==> src/rtl/cram_async_ctrl.sv <==
// cram_async_ctrl: single-requester sequencer for one cellular RAM port (async, A/D-muxed mode).
// Latency: accept -> o_rsp_valid = ADDR_CYCLES+ACCESS_CYCLES+1; accept-to-accept adds RECOVER_CYCLES.
// Backpressure: o_req_ready is high only in IDLE; requests are never queued.
// Optional build macro: CRAM_CTRL_WAIT_EN (stretch ACCESS while the device holds WAIT).
module cram_async_ctrl #(
  parameter int ADDR_CYCLES    = 2,
  parameter int ACCESS_CYCLES  = 5,
  parameter int RECOVER_CYCLES = 1
) (
  input  logic        i_clk,
  input  logic        i_reset_n,
  // request / response side
  input  logic        i_req_valid,
  output logic        o_req_ready,
  input  logic        i_req_we,
  input  logic [22:0] i_req_addr,
  input  logic [15:0] i_req_wdata,
  input  logic [1:0]  i_req_be,
  output logic [15:0] o_rsp_rdata,
  output logic        o_rsp_valid,
  // device side
  output logic [5:0]  o_cram_a,
  output logic [15:0] o_cram_dq_out,
  input  logic [15:0] i_cram_dq_in,
  output logic        o_cram_clk,
  input  logic        i_cram_wait,
  output logic        o_cram_adv_n,
  output logic        o_cram_cre,
  output logic        o_cram_ce0_n,
  output logic        o_cram_ce1_n,
  output logic        o_cram_oe_n,
  output logic        o_cram_we_n,
  output logic        o_cram_ub_n,
  output logic        o_cram_lb_n
);

  // Counter is wide enough for the longest phase.
  localparam int MAX_A  = (ADDR_CYCLES > ACCESS_CYCLES) ? ADDR_CYCLES : ACCESS_CYCLES;
  localparam int MAX_C  = (MAX_A > RECOVER_CYCLES) ? MAX_A : RECOVER_CYCLES;
  localparam int CW     = $clog2(MAX_C) + 1;

  // Each phase loads (length-1) and leaves when the counter reaches zero.
  localparam logic [CW-1:0] ADDR_LOAD    = CW'(ADDR_CYCLES - 1);
  localparam logic [CW-1:0] ACCESS_LOAD  = CW'(ACCESS_CYCLES - 1);
  localparam logic [CW-1:0] RECOVER_LOAD = CW'(RECOVER_CYCLES - 1);

  typedef enum logic [1:0] {
    S_IDLE    = 2'd0,
    S_ADDR    = 2'd1,
    S_ACCESS  = 2'd2,
    S_RECOVER = 2'd3
  } state_t;

  state_t         r_state;
  logic [CW-1:0]  r_cnt;

  // Latched request fields needed after the address phase.
  logic           r_we;
  logic [15:0]    r_wdata;

  // Registered outputs.
  logic           r_req_ready;
  logic           r_rsp_valid;
  logic [15:0]    r_rsp_rdata;
  logic [5:0]     r_cram_a;
  logic [15:0]    r_cram_dq_out;
  logic           r_cram_adv_n;
  logic           r_cram_ce0_n;
  logic           r_cram_ce1_n;
  logic           r_cram_oe_n;
  logic           r_cram_we_n;
  logic           r_cram_ub_n;
  logic           r_cram_lb_n;

  logic           w_accept;
  logic           w_cnt_zero;
  logic           w_access_done;

  assign w_accept   = i_req_valid && r_req_ready;
  assign w_cnt_zero = (r_cnt == '0);

`ifdef CRAM_CTRL_WAIT_EN
  // After the minimum access time, hold ACCESS while the device asserts WAIT;
  // the read sample lands on the first cycle WAIT is seen low.
  assign w_access_done = w_cnt_zero && !i_cram_wait;
`else
  // WAIT is not monitored in this build; keep the pin visibly consumed.
  logic w_unused_wait;
  assign w_unused_wait = i_cram_wait;
  assign w_access_done = w_cnt_zero;
`endif

  // Sequencer: state, phase counter, latched request and every registered output.
  always_ff @(posedge i_clk or negedge i_reset_n) begin
    if (!i_reset_n) begin
      r_state       <= S_IDLE;
      r_cnt         <= '0;
      r_we          <= 1'b0;
      r_wdata       <= '0;
      r_req_ready   <= 1'b0;
      r_rsp_valid   <= 1'b0;
      r_rsp_rdata   <= '0;
      r_cram_a      <= '0;
      r_cram_dq_out <= '0;
      r_cram_adv_n  <= 1'b1;
      r_cram_ce0_n  <= 1'b1;
      r_cram_ce1_n  <= 1'b1;
      r_cram_oe_n   <= 1'b1;
      r_cram_we_n   <= 1'b1;
      r_cram_ub_n   <= 1'b1;
      r_cram_lb_n   <= 1'b1;
    end else begin
      // rsp_valid is a single-cycle pulse unless re-armed below.
      r_rsp_valid <= 1'b0;

      case (r_state)
        S_IDLE: begin
          if (w_accept) begin
            r_state       <= S_ADDR;
            r_cnt         <= ADDR_LOAD;
            r_req_ready   <= 1'b0;
            r_we          <= i_req_we;
            r_wdata       <= i_req_wdata;
            // Address phase: chip select from bit 22, low address on dq.
            r_cram_adv_n  <= 1'b0;
            r_cram_ce0_n  <= i_req_addr[22];
            r_cram_ce1_n  <= ~i_req_addr[22];
            r_cram_a      <= i_req_addr[21:16];
            r_cram_dq_out <= i_req_addr[15:0];
            r_cram_oe_n   <= 1'b1;
            r_cram_we_n   <= 1'b1;
            // Reads always fetch both bytes; writes honour the byte enables.
            r_cram_ub_n   <= i_req_we ? ~i_req_be[1] : 1'b0;
            r_cram_lb_n   <= i_req_we ? ~i_req_be[0] : 1'b0;
          end else begin
            r_req_ready <= 1'b1;
          end
        end

        S_ADDR: begin
          if (w_cnt_zero) begin
            r_state      <= S_ACCESS;
            r_cnt        <= ACCESS_LOAD;
            r_cram_adv_n <= 1'b1;
            if (r_we) begin
              r_cram_we_n   <= 1'b0;
              r_cram_dq_out <= r_wdata;
            end else begin
              // Device drives dq from here; the pad driver is off while oe_n=0.
              r_cram_oe_n <= 1'b0;
            end
          end else begin
            r_cnt <= r_cnt - 1'b1;
          end
        end

        S_ACCESS: begin
          if (w_access_done) begin
            r_state       <= S_RECOVER;
            r_cnt         <= RECOVER_LOAD;
            r_rsp_valid   <= 1'b1;
            if (!r_we) begin
              r_rsp_rdata <= i_cram_dq_in;
            end
            r_cram_ce0_n  <= 1'b1;
            r_cram_ce1_n  <= 1'b1;
            r_cram_oe_n   <= 1'b1;
            r_cram_we_n   <= 1'b1;
            r_cram_ub_n   <= 1'b1;
            r_cram_lb_n   <= 1'b1;
            r_cram_dq_out <= '0;
          end else if (!w_cnt_zero) begin
            r_cnt <= r_cnt - 1'b1;
          end
        end

        S_RECOVER: begin
          if (w_cnt_zero) begin
            r_state     <= S_IDLE;
            r_req_ready <= 1'b1;
          end else begin
            r_cnt <= r_cnt - 1'b1;
          end
        end

        default: begin
          r_state     <= S_IDLE;
          r_req_ready <= 1'b0;
        end
      endcase
    end
  end

  assign o_req_ready   = r_req_ready;
  assign o_rsp_valid   = r_rsp_valid;
  assign o_rsp_rdata   = r_rsp_rdata;
  assign o_cram_a      = r_cram_a;
  assign o_cram_dq_out = r_cram_dq_out;
  assign o_cram_adv_n  = r_cram_adv_n;
  assign o_cram_ce0_n  = r_cram_ce0_n;
  assign o_cram_ce1_n  = r_cram_ce1_n;
  assign o_cram_oe_n   = r_cram_oe_n;
  assign o_cram_we_n   = r_cram_we_n;
  assign o_cram_ub_n   = r_cram_ub_n;
  assign o_cram_lb_n   = r_cram_lb_n;

  // Async mode: no device clock, no configuration-register access.
  assign o_cram_clk    = 1'b0;
  assign o_cram_cre    = 1'b0;

endmodule

==> config.mk <==
export PLATFORM = ihp-sg13g2
export DESIGN_NAME = cram_async_ctrl
export DESIGN_NICKNAME = d
export VERILOG_FILES = /design/src/rtl/cram_async_ctrl.sv
export SDC_FILE = /design/constraint.sdc
export NUM_CORES = 1
export LEC_CHECK = 0
export BUFFER_PORTS_ARGS = -buffer_cell sg13g2_buf_4
export CAP_MARGIN = 10
export CORE_UTILIZATION = 30
export DETAILED_ROUTE_END_ITERATION = 8
export GPL_ROUTABILITY_DRIVEN = 0
export PLACE_DENSITY = 0.65
export SLEW_MARGIN = 10
export SYNTH_ARGS = -nofsm -noshare
export SYNTH_HDL_FRONTEND = slang
export SYNTH_SLANG_ARGS = --single-unit
==> constraint.sdc <==
create_clock -name i_clk -period 1.1 [get_ports i_clk]
set_input_delay 0.11 -clock i_clk [delete_from_list [all_inputs] [get_ports i_clk]]
set_output_delay 0.11 -clock i_clk [all_outputs]
set_load 0.05 [all_outputs]
# == Word level (Yosys, flattened, before mapping) ==
# Cells that the tools add are included.
# word_totals
ff_bits,70
inputBits,62
output_inout_bits,49
# op_classes
n_addsub,1
n_eq_ne,9
n_mux,39
n_bitwise,4
n_reduce_logical,15
# op_table
cell,count
$mux 16,4
$pmux 16 s3,1
$mux 1,16
$mux 4,4
$pmux 4 s4,1
$ne 2x2->1 const B,6
$pmux 1 s2,6
$reduce_and 5->1,2
$reduce_and 3->1,3
$mux 2,4
$pmux 2 s4,1
$pmux 1 s3,2
$reduce_bool 2->1,3
$eq 2x2->1 const B,2
$logic_not 4->1,1
$not 1->1,4
$reduce_and 2->1,2
$reduce_and 4->1,1
$sub 4x1->4 const B,1
$reduce_bool 3->1,1
$eq 2x1->1 const B,1
$logic_not 2->1,1
$logic_and 1x1->1,1

# == Longest topological paths before layout ==
# Gate-level depths: netlist of run 1.
# depth
word_depth,4
depth_mapped,8
depth_no_buf,4

# == Least setup slack after synthesis of run 1 ==
# OpenSTA, ideal clock, no wires.
# synth_path
kind,register to register
from,reg r_cnt[0]
to,"reg r_rsp_rdata[10], in the netlist o_rsp_rdata[10]"
setup_ns,0.123
arrival_time_ns,1.065
required_time_ns,0.977
slack_ns,-0.089
path_stages_with_launch,7
path_buffers,2
synth_period_minus_slack_ns,1.189
cell_sequence,dfrbpq_1 > or4_1 > or2_1 > buf_4 > nor2_2 > buf_8 > mux2_1
# synth_between
elab_chain_cells,2
# synth_rtl
item,line_no,text
"start, declared",55,logic [CW-1:0] r_cnt;
"start signal, assigned",153,r_cnt <= r_cnt - 1'b1;
"start signal, assigned",173,r_cnt <= r_cnt - 1'b1;
"start signal, assigned",182,r_cnt <= r_cnt - 1'b1;
$logic_not 4->1,80,assign w_cnt_zero = (r_cnt == '0);
$reduce_and 3->1 (no line),--,
"end signal, assigned",163,r_rsp_rdata <= i_cram_dq_in;
"end, declared",64,logic [15:0] r_rsp_rdata;
# Every way passes these cells.
# A chain may end at the register's enable or synchronous reset.

# == Worst setup path in the final report of run 1 ==
# layout_path
from,reg r_cnt[1]
to,"reg r_rsp_rdata[15], in the netlist o_rsp_rdata[15]"
# The elaborated chain is that of the path after synthesis.

==> results of run 1 <==
state kept, by name, summed over array words and instances (netlist names):
register / cells
o_cram_adv_n: 1
o_cram_oe_n: 1
o_req_ready: 1
o_cram_a: 6
o_rsp_rdata: 16
r_state: 2
o_rsp_valid: 1
r_we: 1
o_cram_ub_n: 1
o_cram_dq_out: 16
o_cram_lb_n: 1
o_cram_we_n: 1
o_cram_ce1_n: 1
r_cnt: 4
r_wdata: 16
o_cram_ce0_n: 1
timing repair:
action                                 in CTS  in global routing
setup endpoints to repair                  38                 50
gates cloned                                0                  0
pin swaps                                   3                  3
hold buffers                               43                  0
setup buffers                               2                  3
resized for setup                           3                  9
endpoints found under the hold margin      45                  0
worst min-delay path, cell delays in order:
cell and delay (ps):
buf_4 70, nand2_1 70, nand3_1 60, o21ai_1 50
metrics by stage:
step	util (%)	cells	total power, mW	setup slack, ps
final	46.79	468	12.68	14.97
after global routing	46.79	468	13.31	-43.13
after CTS	46.41	466	12.64	-5.485
after detailed placement	39.98	389	10.56	-55.12
after global placement	39.98	389	10.48	-61.83
after floorplan	-	257	8.927	-67.14
cell families (layout without fill, tap and decap cells):
group | after synthesis | count (layout)
simple gates | 31 | 31
xor+xnor | 1 | 1
other cells | 1 | 2
compound gates | 37 | 37
buf+inv | 44 | 255
flops | 70 | 70
mux | 72 | 72
final cells by class:
type                            instances  area [µm²]
Clock buffer                           22       428.2
Clock inverter                         10       54.43
Fill cell                            1057       10010
Inverter                               27       147.0
Multi-Input combinational cell        141        1989
Sequential cell                        70        3436
Tie cell                                2       14.52
Timing Repair Buffer                  196        2732
cell usage in the layout (no fill, tap or decap):
master         synthesis  final
nand3_1                5      5
o21ai_1               13     13
nand2_1                5      5
mux2_2                 6      6
a22oi_1               16     16
nor4_2                 1      1
nor3_1                 2      2
nand4_1                1      1
buf_8                  2     22
nor2_2                 1      2
dfrbpq_2               0      4
a21oi_1                8      8
buf_4                  4    111
nor2_1                 5      4
nand2b_1               3      3
inv_1                 27     37
nor2b_1                3      3
dfrbpq_1              70     66
buf_1                  8     29
and2_1                 1      1
dlygate4sd3_1          0     43
xnor2_1                1      1
buf_2                  3     13
and3_1                 1      1
mux2_1                66     66
or2_1                  2      2
tielo                  1      2
or4_1                  1      1
metal layers:
| metal | vias to the layer above | part of all wire, % | track usage [%] |
|---|---|---|---|
| Metal3 | 33 | 46 | 9.453 |
| Metal4 | 0 | 1.2 | 0.08959 |
| Metal1 | 1350 | - | - |
| Metal2 | 1112 | 53 | 13.48 |
| Metal5 | - | 0 | 0 |
report_power, final:
part           internal, mW  switching [mW]
registers              5.13           0.437
clock network          1.17           0.758
logic                  2.57            2.61
final timing paths:
path | to | slack (ps) | cells after the start
setup reg to reg | o_rsp_rdata[15]$_DFFE_PN0P_ | 10 | 5
setup / recovery | o_rsp_rdata[15]$_DFFE_PN0P_ | 10 | 5
max in group asynchronous | o_rsp_rdata[0]$_DFFE_PN0P_ | 370 | 4
hold reg to reg | o_cram_ce1_n$_DFFE_PN1P_ | 300 | 2
min in group asynchronous | r_we$_DFFE_PN0P_ | 360 | 2
hold / removal | r_cnt[2]$_DFFE_PN0P_ | 70 | 4
==> results.md, run 1 <==
- Launch point of the worst reg-to-reg path: r_cnt[1]$_DFFE_PN0P_
- CP peak stage delay: 210 ps
- 1st-pass router iterations: 4
- Layout Skew: 14.21 ps
- Final hold slack: 67.98 ps
- Synth Register Bits: 70
- Syn_area_per_cell: 22.50 µm²
- Mux cell area share after synthesis: 22.88%
- I/O pin count: 111
- PwrDens: 1441 mW/mm²
- Max H-tree Level: 4
- Post-DP HPWL: 9.400 mm
- Row cnt: 36
- Final Cycle Share: 98.64%
- Commonest cells in the netlist: dfrbpq_1 (70), mux2_1 (66), inv_1 (27)
- Ys flop type: dfrbpq_1
- Slowest cell on the critical path: or4_1
- Port bufs: 107
- Worst-margin pin slew: 223.2 ps
- Post-DR wirelength/cell: 26.20 µm
- Core area: 0.01881 mm²
- Final nets: 517
- WS Path Type: flip-flop to flip-flop
- Worst hold start: i_req_valid
- Post-Syn Instances: 256
- Antenna violations before repair: 0
- Cell variety after synth: 26
- WL Metal2: 6.472 mm
- CTS max path bufs: 2
- Clock sink total: 70
- Hold Fails Final Rpt: 0
- Final Max Tran Viols: 0
- Maxcap violations: 0
- Drt drc: 0
- Unrepaired setup endpoints after global routing: true
- Antenna viol nets, final: 0
- WP data required: 1320 ps
- Leakage Power: 709.9 nW
- Worst path cell trace: or4_1, or2_1, nor2_2, buf_8, mux2_2
- Routed WL: 12.26 mm
- Syn. warnings: 1
- Compound-Gate Fraction of Synth Area: 6.323%
- Setup crit start: r_cnt[1]$_DFFE_PN0P_
- Setup crit end kind: flip-flop
- Max-fanout violation count: 1
- Failing checks: fanout limit
- Worst skew pair latency: 340 ps
- Largest cells by area after synthesis: dfrbpq_1 (60%), mux2_1 (21%), a22oi_1 (3.0%), inv_1 (2.6%), mux2_2 (2.1%)
- Chip width: 173.6 µm
- Overall Global Routing Usage: 5.648%
- Status: finished, violations left
- DIE AREA: 0.03012 mm²
- Placed cell areas: 0.007521 mm²
- Iteration-0 DRC Markers: 105
- Die height: 173.6 µm
- Final setup viols: 0
- CTS Root Cell: buf_4
- Worst-path clk slew: 30 ps
- Arrival time at the worst endpoint: 1300 ps
- Share of cells above drive strength 1: 33.97%
- Share of the synthesized area in the top cell type: 59.55%
- Diode count: 0
- Setup TNS: 0 ps
- Crit-path max FO: 8
- Via Count: 2495
- CP Launch Type: flip-flop
- VDD IR max: 0.01200 V
- DR vias/cell: 5.331
- Num tapcells: 0
- Largest net degree at the start of global routing: 17
- DR WL Metal3: 5.644 mm
- Area grow syn2layout: 52.84%
- Type of the tightest min-delay check: primary input to flip-flop
- CTS tree: built
- Global-route wire length before repair: 19.07 mm
- Final non-filler cell area: 0.008802 mm²
- Dominant combinational cell family by area after synthesis: multiplexers
- Crit path buf inv count: 1
- Top-count cell post-synth: dfrbpq_1
- Grt ovf: 0
- Slew margin rel.: 91.10%
- F_max: 0.9216 GHz
- Vias in the first global route: 2763
- Post-synthesis sequential area ratio: 59.55%
- Post-synthesis xor/xnor area fraction: 0.2521%
- Metal4 WL: 144 µm
- Post-synthesis simple-gate area fraction: 5.010%
- Synthesized area: 0.005759 mm²
- TritonCTS Buffers: 17
- Top delay family on crit path: simple AND/OR/NAND/NOR gates
- Initial Util: 30.61%
- Min cycle time layout: 1085 ps
- Post-synth top area cell: dfrbpq_1
Power figures use the tool's default switching activity.
==> run 2, diff against run 1 <==
--- a/config.mk
+++ b/config.mk
@@ -11,6 +11,7 @@
 export DETAILED_ROUTE_END_ITERATION = 8
 export GPL_ROUTABILITY_DRIVEN = 0
 export PLACE_DENSITY = 0.65
+export RECOVER_POWER = 50
 export SLEW_MARGIN = 10
 export SYNTH_ARGS = -nofsm -noshare
 export SYNTH_HDL_FRONTEND = slang
==> run 2 against run 1 <==
The flow still finishes with violations (fanout limit). Largest cell class unchanged. Hold slack better by 0.58 ps. Via count increased by 0.28%. Sequential share of layout area increased by 0.28 points. Cell count stayed put. Critical endpoint unchanged. Design area is 0.72% lower. Fmax decreased by 0.32%. First-iteration DRC count is 5.7% lower. Highest routed layer unchanged. Global-route usage unchanged. Non-clock buffer count stayed put. Setup slack got worse by 3.5 ps. Largest power group unchanged. Combinational power down 1%. Register-to-register slack is essentially flat.
==> results.md, run 2 (same netlist as run 1, synthesis figures left out) <==
- Status: finished, violations left
- Failing checks: fanout limit
- Slew margin rel.: 90.48% (-0.62 points)
- Row cnt: 36 (unchanged)
- Crit-path max FO: 8 (unchanged)
- Maxcap violations: 0 (unchanged)
- Antenna viol nets, final: 0 (unchanged)
- DIE AREA: 0.03012 mm² (unchanged)
- CP peak stage delay: 210 ps (about the same)
- Overall Global Routing Usage: 5.648% (unchanged)
- 1st-pass router iterations: 4 (unchanged)
- Grt ovf: 0 (unchanged)
- Leakage Power: 711.7 nW (+0.26%)
- Unrepaired setup endpoints after global routing: true
- Share of cells above drive strength 1: 30.98% (-3.0 points)
- Final non-filler cell area: 0.008738 mm² (-0.72%)
- I/O pin count: 111 (unchanged)
- Max H-tree Level: 4 (unchanged)
- CTS max path bufs: 2 (unchanged)
- Global-route wire length before repair: 19.07 mm (unchanged)
- Diode count: 0 (unchanged)
- Type of the tightest min-delay check: primary input to flip-flop
- Placed cell areas: 0.007521 mm² (unchanged)
- Drt drc: 0 (unchanged)
- Final nets: 517 (unchanged)
- WS Path Type: flip-flop to flip-flop
- F_max: 0.9187 GHz (-0.32%)
- Port bufs: 107 (unchanged)
- PwrDens: 1444 mW/mm² (+0.22%)
- Chip width: 173.6 µm (unchanged)
- TritonCTS Buffers: 17 (unchanged)
- Final Max Tran Viols: 0 (unchanged)
- Setup crit end kind: flip-flop
- Final Cycle Share: 98.96% (+0.32 points)
- Worst skew pair latency: 340 ps (about the same)
- WP data required: 1320 ps (about the same)
- Core area: 0.01881 mm² (unchanged)
- Iteration-0 DRC Markers: 99 (-5.7%)
- Crit path buf inv count: 1 (unchanged)
- Leading cell type in the layout, fill and taps excluded: buf_4
- Post-DR wirelength/cell: 26.12 µm (-0.29%)
- Clock sink total: 70 (unchanged)
- Routed WL: 12.23 mm (-0.29%)
- Min cycle time layout: 1089 ps (+3.520 ps)
- Top delay family on crit path: simple AND/OR/NAND/NOR gates
- Post-DP HPWL: 9.400 mm (unchanged)
- Power Total: 12.62 mW (-0.50%)
- Max-fanout violation count: 1 (unchanged)
- Worst-path clk slew: 30 ps (about the same)
- CP Launch Type: flip-flop
- Hold Fails Final Rpt: 0 (unchanged)
- Worst path cell trace: or4_1, or2_1, nor2_2, buf_8, mux2_2
- DR vias/cell: 5.346 (+0.28%)
- Via Count: 2502 (+0.28%)
- CTS tree: built
- Num tapcells: 0 (unchanged)
- Arrival time at the worst endpoint: 1300 ps (about the same)
- Antenna violations before repair: 0 (unchanged)
- Layout Skew: 13.99 ps (-0.2125 ps)
- Worst-margin pin slew: 238.8 ps (+15.63 ps)
- CTS Root Cell: buf_4
- Initial Util: 30.61% (unchanged)
- Commonest non-fill, non-tap cells in the layout: buf_4 (104), mux2_1 (66), dfrbpq_1 (66)
- Largest net degree at the start of global routing: 17 (unchanged)
- Inst Count DP: 389 (unchanged)
- Non-filler cells, final: 468 (unchanged)
- Setup TNS: 0 ps (unchanged)
- Area grow syn2layout: 51.73%
- Vias in the first global route: 2763 (unchanged)
- Slowest cell on the critical path: or4_1
- Die height: 173.6 µm (unchanged)
- Fin util: 46.45% (-0.34 points)
- Final setup viols: 0 (unchanged)
- VDD IR max: 0.01198 V (-0.19%)
- Fillers: 1060 (+0.28%)
[run 2: path summary, 6_finish.rpt]
| check | start | endpoint | cells past startpoint | slack (ps) |
|---|---|---|---|---|
| worst min register to register | o_cram_ce1_n$_DFFE_PN1P_ | o_cram_ce1_n$_DFFE_PN1P_ | 2 | 300 |
| max in group asynchronous | i_reset_n | o_rsp_rdata[7]$_DFFE_PN0P_ | 4 | 100 |
| worst max-delay path | r_cnt[1]$_DFFE_PN0P_ | o_rsp_rdata[15]$_DFFE_PN0P_ | 5 | 10 |
| worst min-delay path | i_req_valid | r_cnt[2]$_DFFE_PN0P_ | 4 | 70 |
| worst max register to register | r_cnt[1]$_DFFE_PN0P_ | o_rsp_rdata[15]$_DFFE_PN0P_ | 5 | 10 |
| min in group asynchronous | i_reset_n | r_we$_DFFE_PN0P_ | 2 | 470 |
[run 2: stage by stage]
| step | hold slack (ps) | worst slack, ps |
|---|---|---|
| global placement | 267.9 | -61.83 |
| global route | 39.84 | -43.13 |
| floorplan | 191.5 | -67.14 |
| finish | 68.56 | 11.45 |
| CTS | 52.42 | -5.485 |
| detailed placement | 284.2 | -55.12 |
[run 2: cell type report]
type	instances	area, µm²	area share [%]
multi-input combinational	141	1989	22.76
clock inverter	10	54.43	0.6229
clock buffer	22	428.2	4.900
timing repair buffer	196	2669	30.54
sequential	70	3436	39.33
tie	2	14.52	0.1661
inverter	27	147.0	1.682
[run 2: report_power, final]
group | internal, mW | switching [mW]
registers | 5.13 | 0.436
logic | 2.50 | 2.61
clock network | 1.17 | 0.759
total | 8.81 | 3.81
[run 2: routing by layer]
metal | track usage [%] | vias to the layer above | wire length [µm] | share of wire (%)
Metal1 | - | 1352 | - | -
Metal2 | 13.48 | 1107 | 6438 | 53
Metal3 | 9.453 | 43 | 5620 | 46
Metal4 | 0.08959 | 0 | 166 | 1.4
Metal5 | 0 | - | 0 | 0
[run 2: repair_timing]
action                                  in CTS  in global routing
hold endpoints to repair                    45                  0
setup buffers                                2                  3
resized for setup                            3                  9
hold buffers                                43                  0
endpoints found under the setup margin      38                 50
pin swaps                                    3                  3
[run 2: worst reg2reg max path, stage delays in order, from the launching register on]
cell	delay (ps)
dfrbpq_2	190
or4_1	210
or2_1	140
nor2_2	120
buf_8	120
mux2_2	180
==> run 3, diff against run 2 <==
--- a/config.mk
+++ b/config.mk
@@ -12,6 +12,7 @@
 export GPL_ROUTABILITY_DRIVEN = 0
 export PLACE_DENSITY = 0.65
 export RECOVER_POWER = 50
+export SETUP_SLACK_MARGIN = 0.5
 export SLEW_MARGIN = 10
 export SYNTH_ARGS = -nofsm -noshare
 export SYNTH_HDL_FRONTEND = slang
==> run 3 against run 2 <==
The flow finishes with violations (fanout limit, setup timing). Cell count rose by 10%. Die area did not move. Sequential share of layout area down 3.6 points. Setup slack worse by 28 ps. Largest cell class is now non-clock buffers. Hold slack improved by 2.5 ps. Global-route usage grew 0.62 points. Count of clock-buffer cells in the layout is the same. Via count rose by 5.8%. Design area is 13% higher. First-iteration DRC count increased by 7.1%. Combinational power increased by 28%. Routed wire length up 13%. Critical endpoint is now o_cram_dq_out[2]$_DFFE_PN0P_.
==> results.md, run 3 (same netlist as run 1, synthesis figures left out) <==
- GR Layer Usage Metal3: 8.918% (-0.53 points)
- Hold Fails Final Rpt: 0 (unchanged)
- Global-route wire length before repair: 20.90 mm (+9.6%)
- Row cnt: 36 (unchanged)
- Design internal power: 10.12 mW (+15%)
- CTS Root Cell: buf_4
- Worst skew pair latency: 340 ps (about the same)
- Final setup viols: 23 (+23)
- Final hold slack: 71.10 ps (+2.539 ps)
- Commonest non-fill, non-tap cells in the layout: buf_1 (80), mux2_1 (66), buf_8 (66)
- Slew margin rel.: 90.22% (-0.26 points)
- Psw: 4.199 mW (+10%)
- Arrival time at the worst endpoint: 1330 ps (+30 ps)
- Unrepaired setup endpoints after global routing: true
- VDD IR max: 0.01476 V (+23%)
- Layout Skew: 11.35 ps (-2.643 ps)
- PwrDens: 1454 mW/mm² (+0.65%)
- DIE AREA: 0.03012 mm² (unchanged)
- Non-filler cells, final: 516 (+10%)
- Worst path cell trace: buf_2, nor4_2, nand4_1, nand3_1, buf_4, buf_16, mux2_1
- Via Count: 2648 (+5.8%)
- Chip width: 173.6 µm (unchanged)
- Clock group share of total power: 13.5% (-1.8 points)
- Grt ovf: 0 (unchanged)
- Core area: 0.01881 mm² (unchanged)
- Worst r2r path cells: 7 (+2)
- CTS tree: built
- Leading cell type in the layout, fill and taps excluded: buf_1
- CTS max path bufs: 2 (unchanged)
- DR vias/cell: 5.132 (-4.0%)
- Min cycle time layout: 1117 ps (+28.00 ps)
- Post-DR wirelength/cell: 26.66 µm (+2.1%)
- Crit path buf inv count: 3 (+2)
- Antenna violations before repair: 0 (unchanged)
- WS Path Type: flip-flop to flip-flop
- Top delay family on crit path: simple AND/OR/NAND/NOR gates
- CP Launch Type: flip-flop
- Worst-margin pin slew: 245.2 ps (+6.398 ps)
- Die height: 173.6 µm (unchanged)
- Flop pwr share: 40.6% (-3.5 points)
- Routed WL: 13.76 mm (+13%)
- Inst Count DP: 385 (-1.0%)
- Final Max Tran Viols: 0 (unchanged)
- Register Area: 0.003518 mm² (+2.4%)
- Num tapcells: 0 (unchanged)
- Number of cells on the critical path: 7 (+2)
- Clock sink total: 70 (unchanged)
- TritonCTS Buffers: 17 (unchanged)
- I/O pin count: 111 (unchanged)
- Iteration-0 DRC Markers: 106 (+7.1%)
- Final nets: 565 (+9.3%)
- Hold path cells: 4 (unchanged)
- Leakage Power: 671.8 nW (-5.6%)
- Crit-path max FO: 8 (unchanged)
- Logic pwr share: 45.9% (+5.3 points)
- Drt drc: 0 (unchanged)
- Failing checks: fanout limit, setup timing
- Sw Share: 29.31% (-0.86 points)
- Power Total: 14.32 mW (+14%)
- Grt Metal4 use: 0.2688% (+0.18 points)
- Worst-path clk slew: 40 ps (about the same)
- Initial Util: 30.61% (unchanged)
- Metal2 usage in global routing: 16.86% (+3.4 points)
- Diode count: 0 (unchanged)
- Overall Global Routing Usage: 6.268% (+0.62 points)
- Post-DP HPWL: 9.376 mm (-0.26%)
- Slowest cell on the critical path: dfrbpq_2
- Setup crit end kind: flip-flop
- Area grow syn2layout: 71.11%
- Maxcap violations: 0 (unchanged)
- Port bufs: 107 (unchanged)
- Max H-tree Level: 4 (unchanged)
- Status: finished, violations left
- Worst setup margin: -16.55 ps (-28.00 ps)
- Vias in the first global route: 2974 (+7.6%)
- F_max: 0.8956 GHz (-2.5%)
- Gr busiest metal: Metal2
- Type of the tightest min-delay check: primary input to flip-flop
- Max-fanout violation count: 1 (unchanged)
- Largest net degree at the start of global routing: 17 (unchanged)
- 1st-pass router iterations: 4 (unchanged)
- Antenna viol nets, final: 0 (unchanged)
- Footprint of the multi-input gates: 0.002034 mm² (+2.3%)
- Final Cycle Share: 101.5% (+2.5 points)
- Share of cells above drive strength 1: 42.05% (+11 points)
- CP peak stage delay: 190 ps (-20 ps)
- WP data required: 1310 ps (about the same)
- Fillers: 1005 (-5.2%)
[run 3: cell count changes in the layout (fill, tap and decap cells not counted), sizes merged]
cell and delta:
buf +48
[run 3: power groups by stage]
stage	Clock, mW	Sequential [mW]	Combinational, mW
2_1_floorplan	0	6.57	2.54
3_3_place_gp	0	5.62	4.94
3_5_place_dp	0	5.65	4.99
4_1_cts	1.98	5.82	6.50
5_1_grt	2.11	5.91	6.96
6_report	1.93	5.82	6.57
[run 3: worst register-to-register path, delay by kind of cell (launching register included)]
family | cells | stage delay, ps
mux | 1 | 150
simple gates | 3 | 350
flops | 1 | 190
buf+inv | 3 | 300
[run 3: cell type report]
cell class / count / area share, %
multi-input combinational: 141 / 20.64
tie: 2 / 0.1473
timing repair buffer: 244 / 36.88
clock inverter: 10 / 0.5524
clock buffer: 22 / 4.345
sequential: 70 / 35.70
inverter: 27 / 1.731
[run 3: metrics by stage]
step / instance area, µm² / worst slack [ps] / utilization [%] / TNS (ps)
finish: 9854 / -16.55 / 52.38 / -191.7
global route: 9854 / -66.43 / 52.38 / -1081
CTS: 9801 / 3.647 / 52.10 / 0
detailed placement: 7559 / -34.64 / 40.18 / -296.0
global placement: 7559 / -8.350 / 40.18 / -74.73
floorplan: 5951 / -67.14 / - / -809.4
[run 3: worst paths after layout]
kind                       slack, ps                     from                            end
max in group asynchronous        470                i_reset_n   o_cram_dq_out[4]$_DFFE_PN0P_
min                               70           i_req_addr[10]  o_cram_dq_out[10]$_DFFE_PN0P_
max reg2reg                      -20     r_cnt[0]$_DFFE_PN0P_   o_cram_dq_out[2]$_DFFE_PN0P_
min reg2reg                      320  o_cram_oe_n$_DFFE_PN1P_        o_cram_oe_n$_DFFE_PN1P_
max                              -20     r_cnt[0]$_DFFE_PN0P_   o_cram_dq_out[2]$_DFFE_PN0P_
min in group asynchronous        160                i_reset_n  o_cram_dq_out[12]$_DFFE_PN0P_
[run 3: per-layer routing]
metal	vias to the layer above	wire length, µm
Metal1	1447	-
Metal2	1151	8003
Metal3	48	5426
Metal4	2	328
Metal5	-	0
[run 3: repair_timing]
action | CTS | global route
endpoints found under the setup margin | 117 | 117
gates cloned | 0 | 0
endpoints found under the hold margin | 45 | 0
resized for setup | 121 | 15
setup buffers | 46 | 10
pin swaps | 9 | 9
hold buffers | 43 | 0
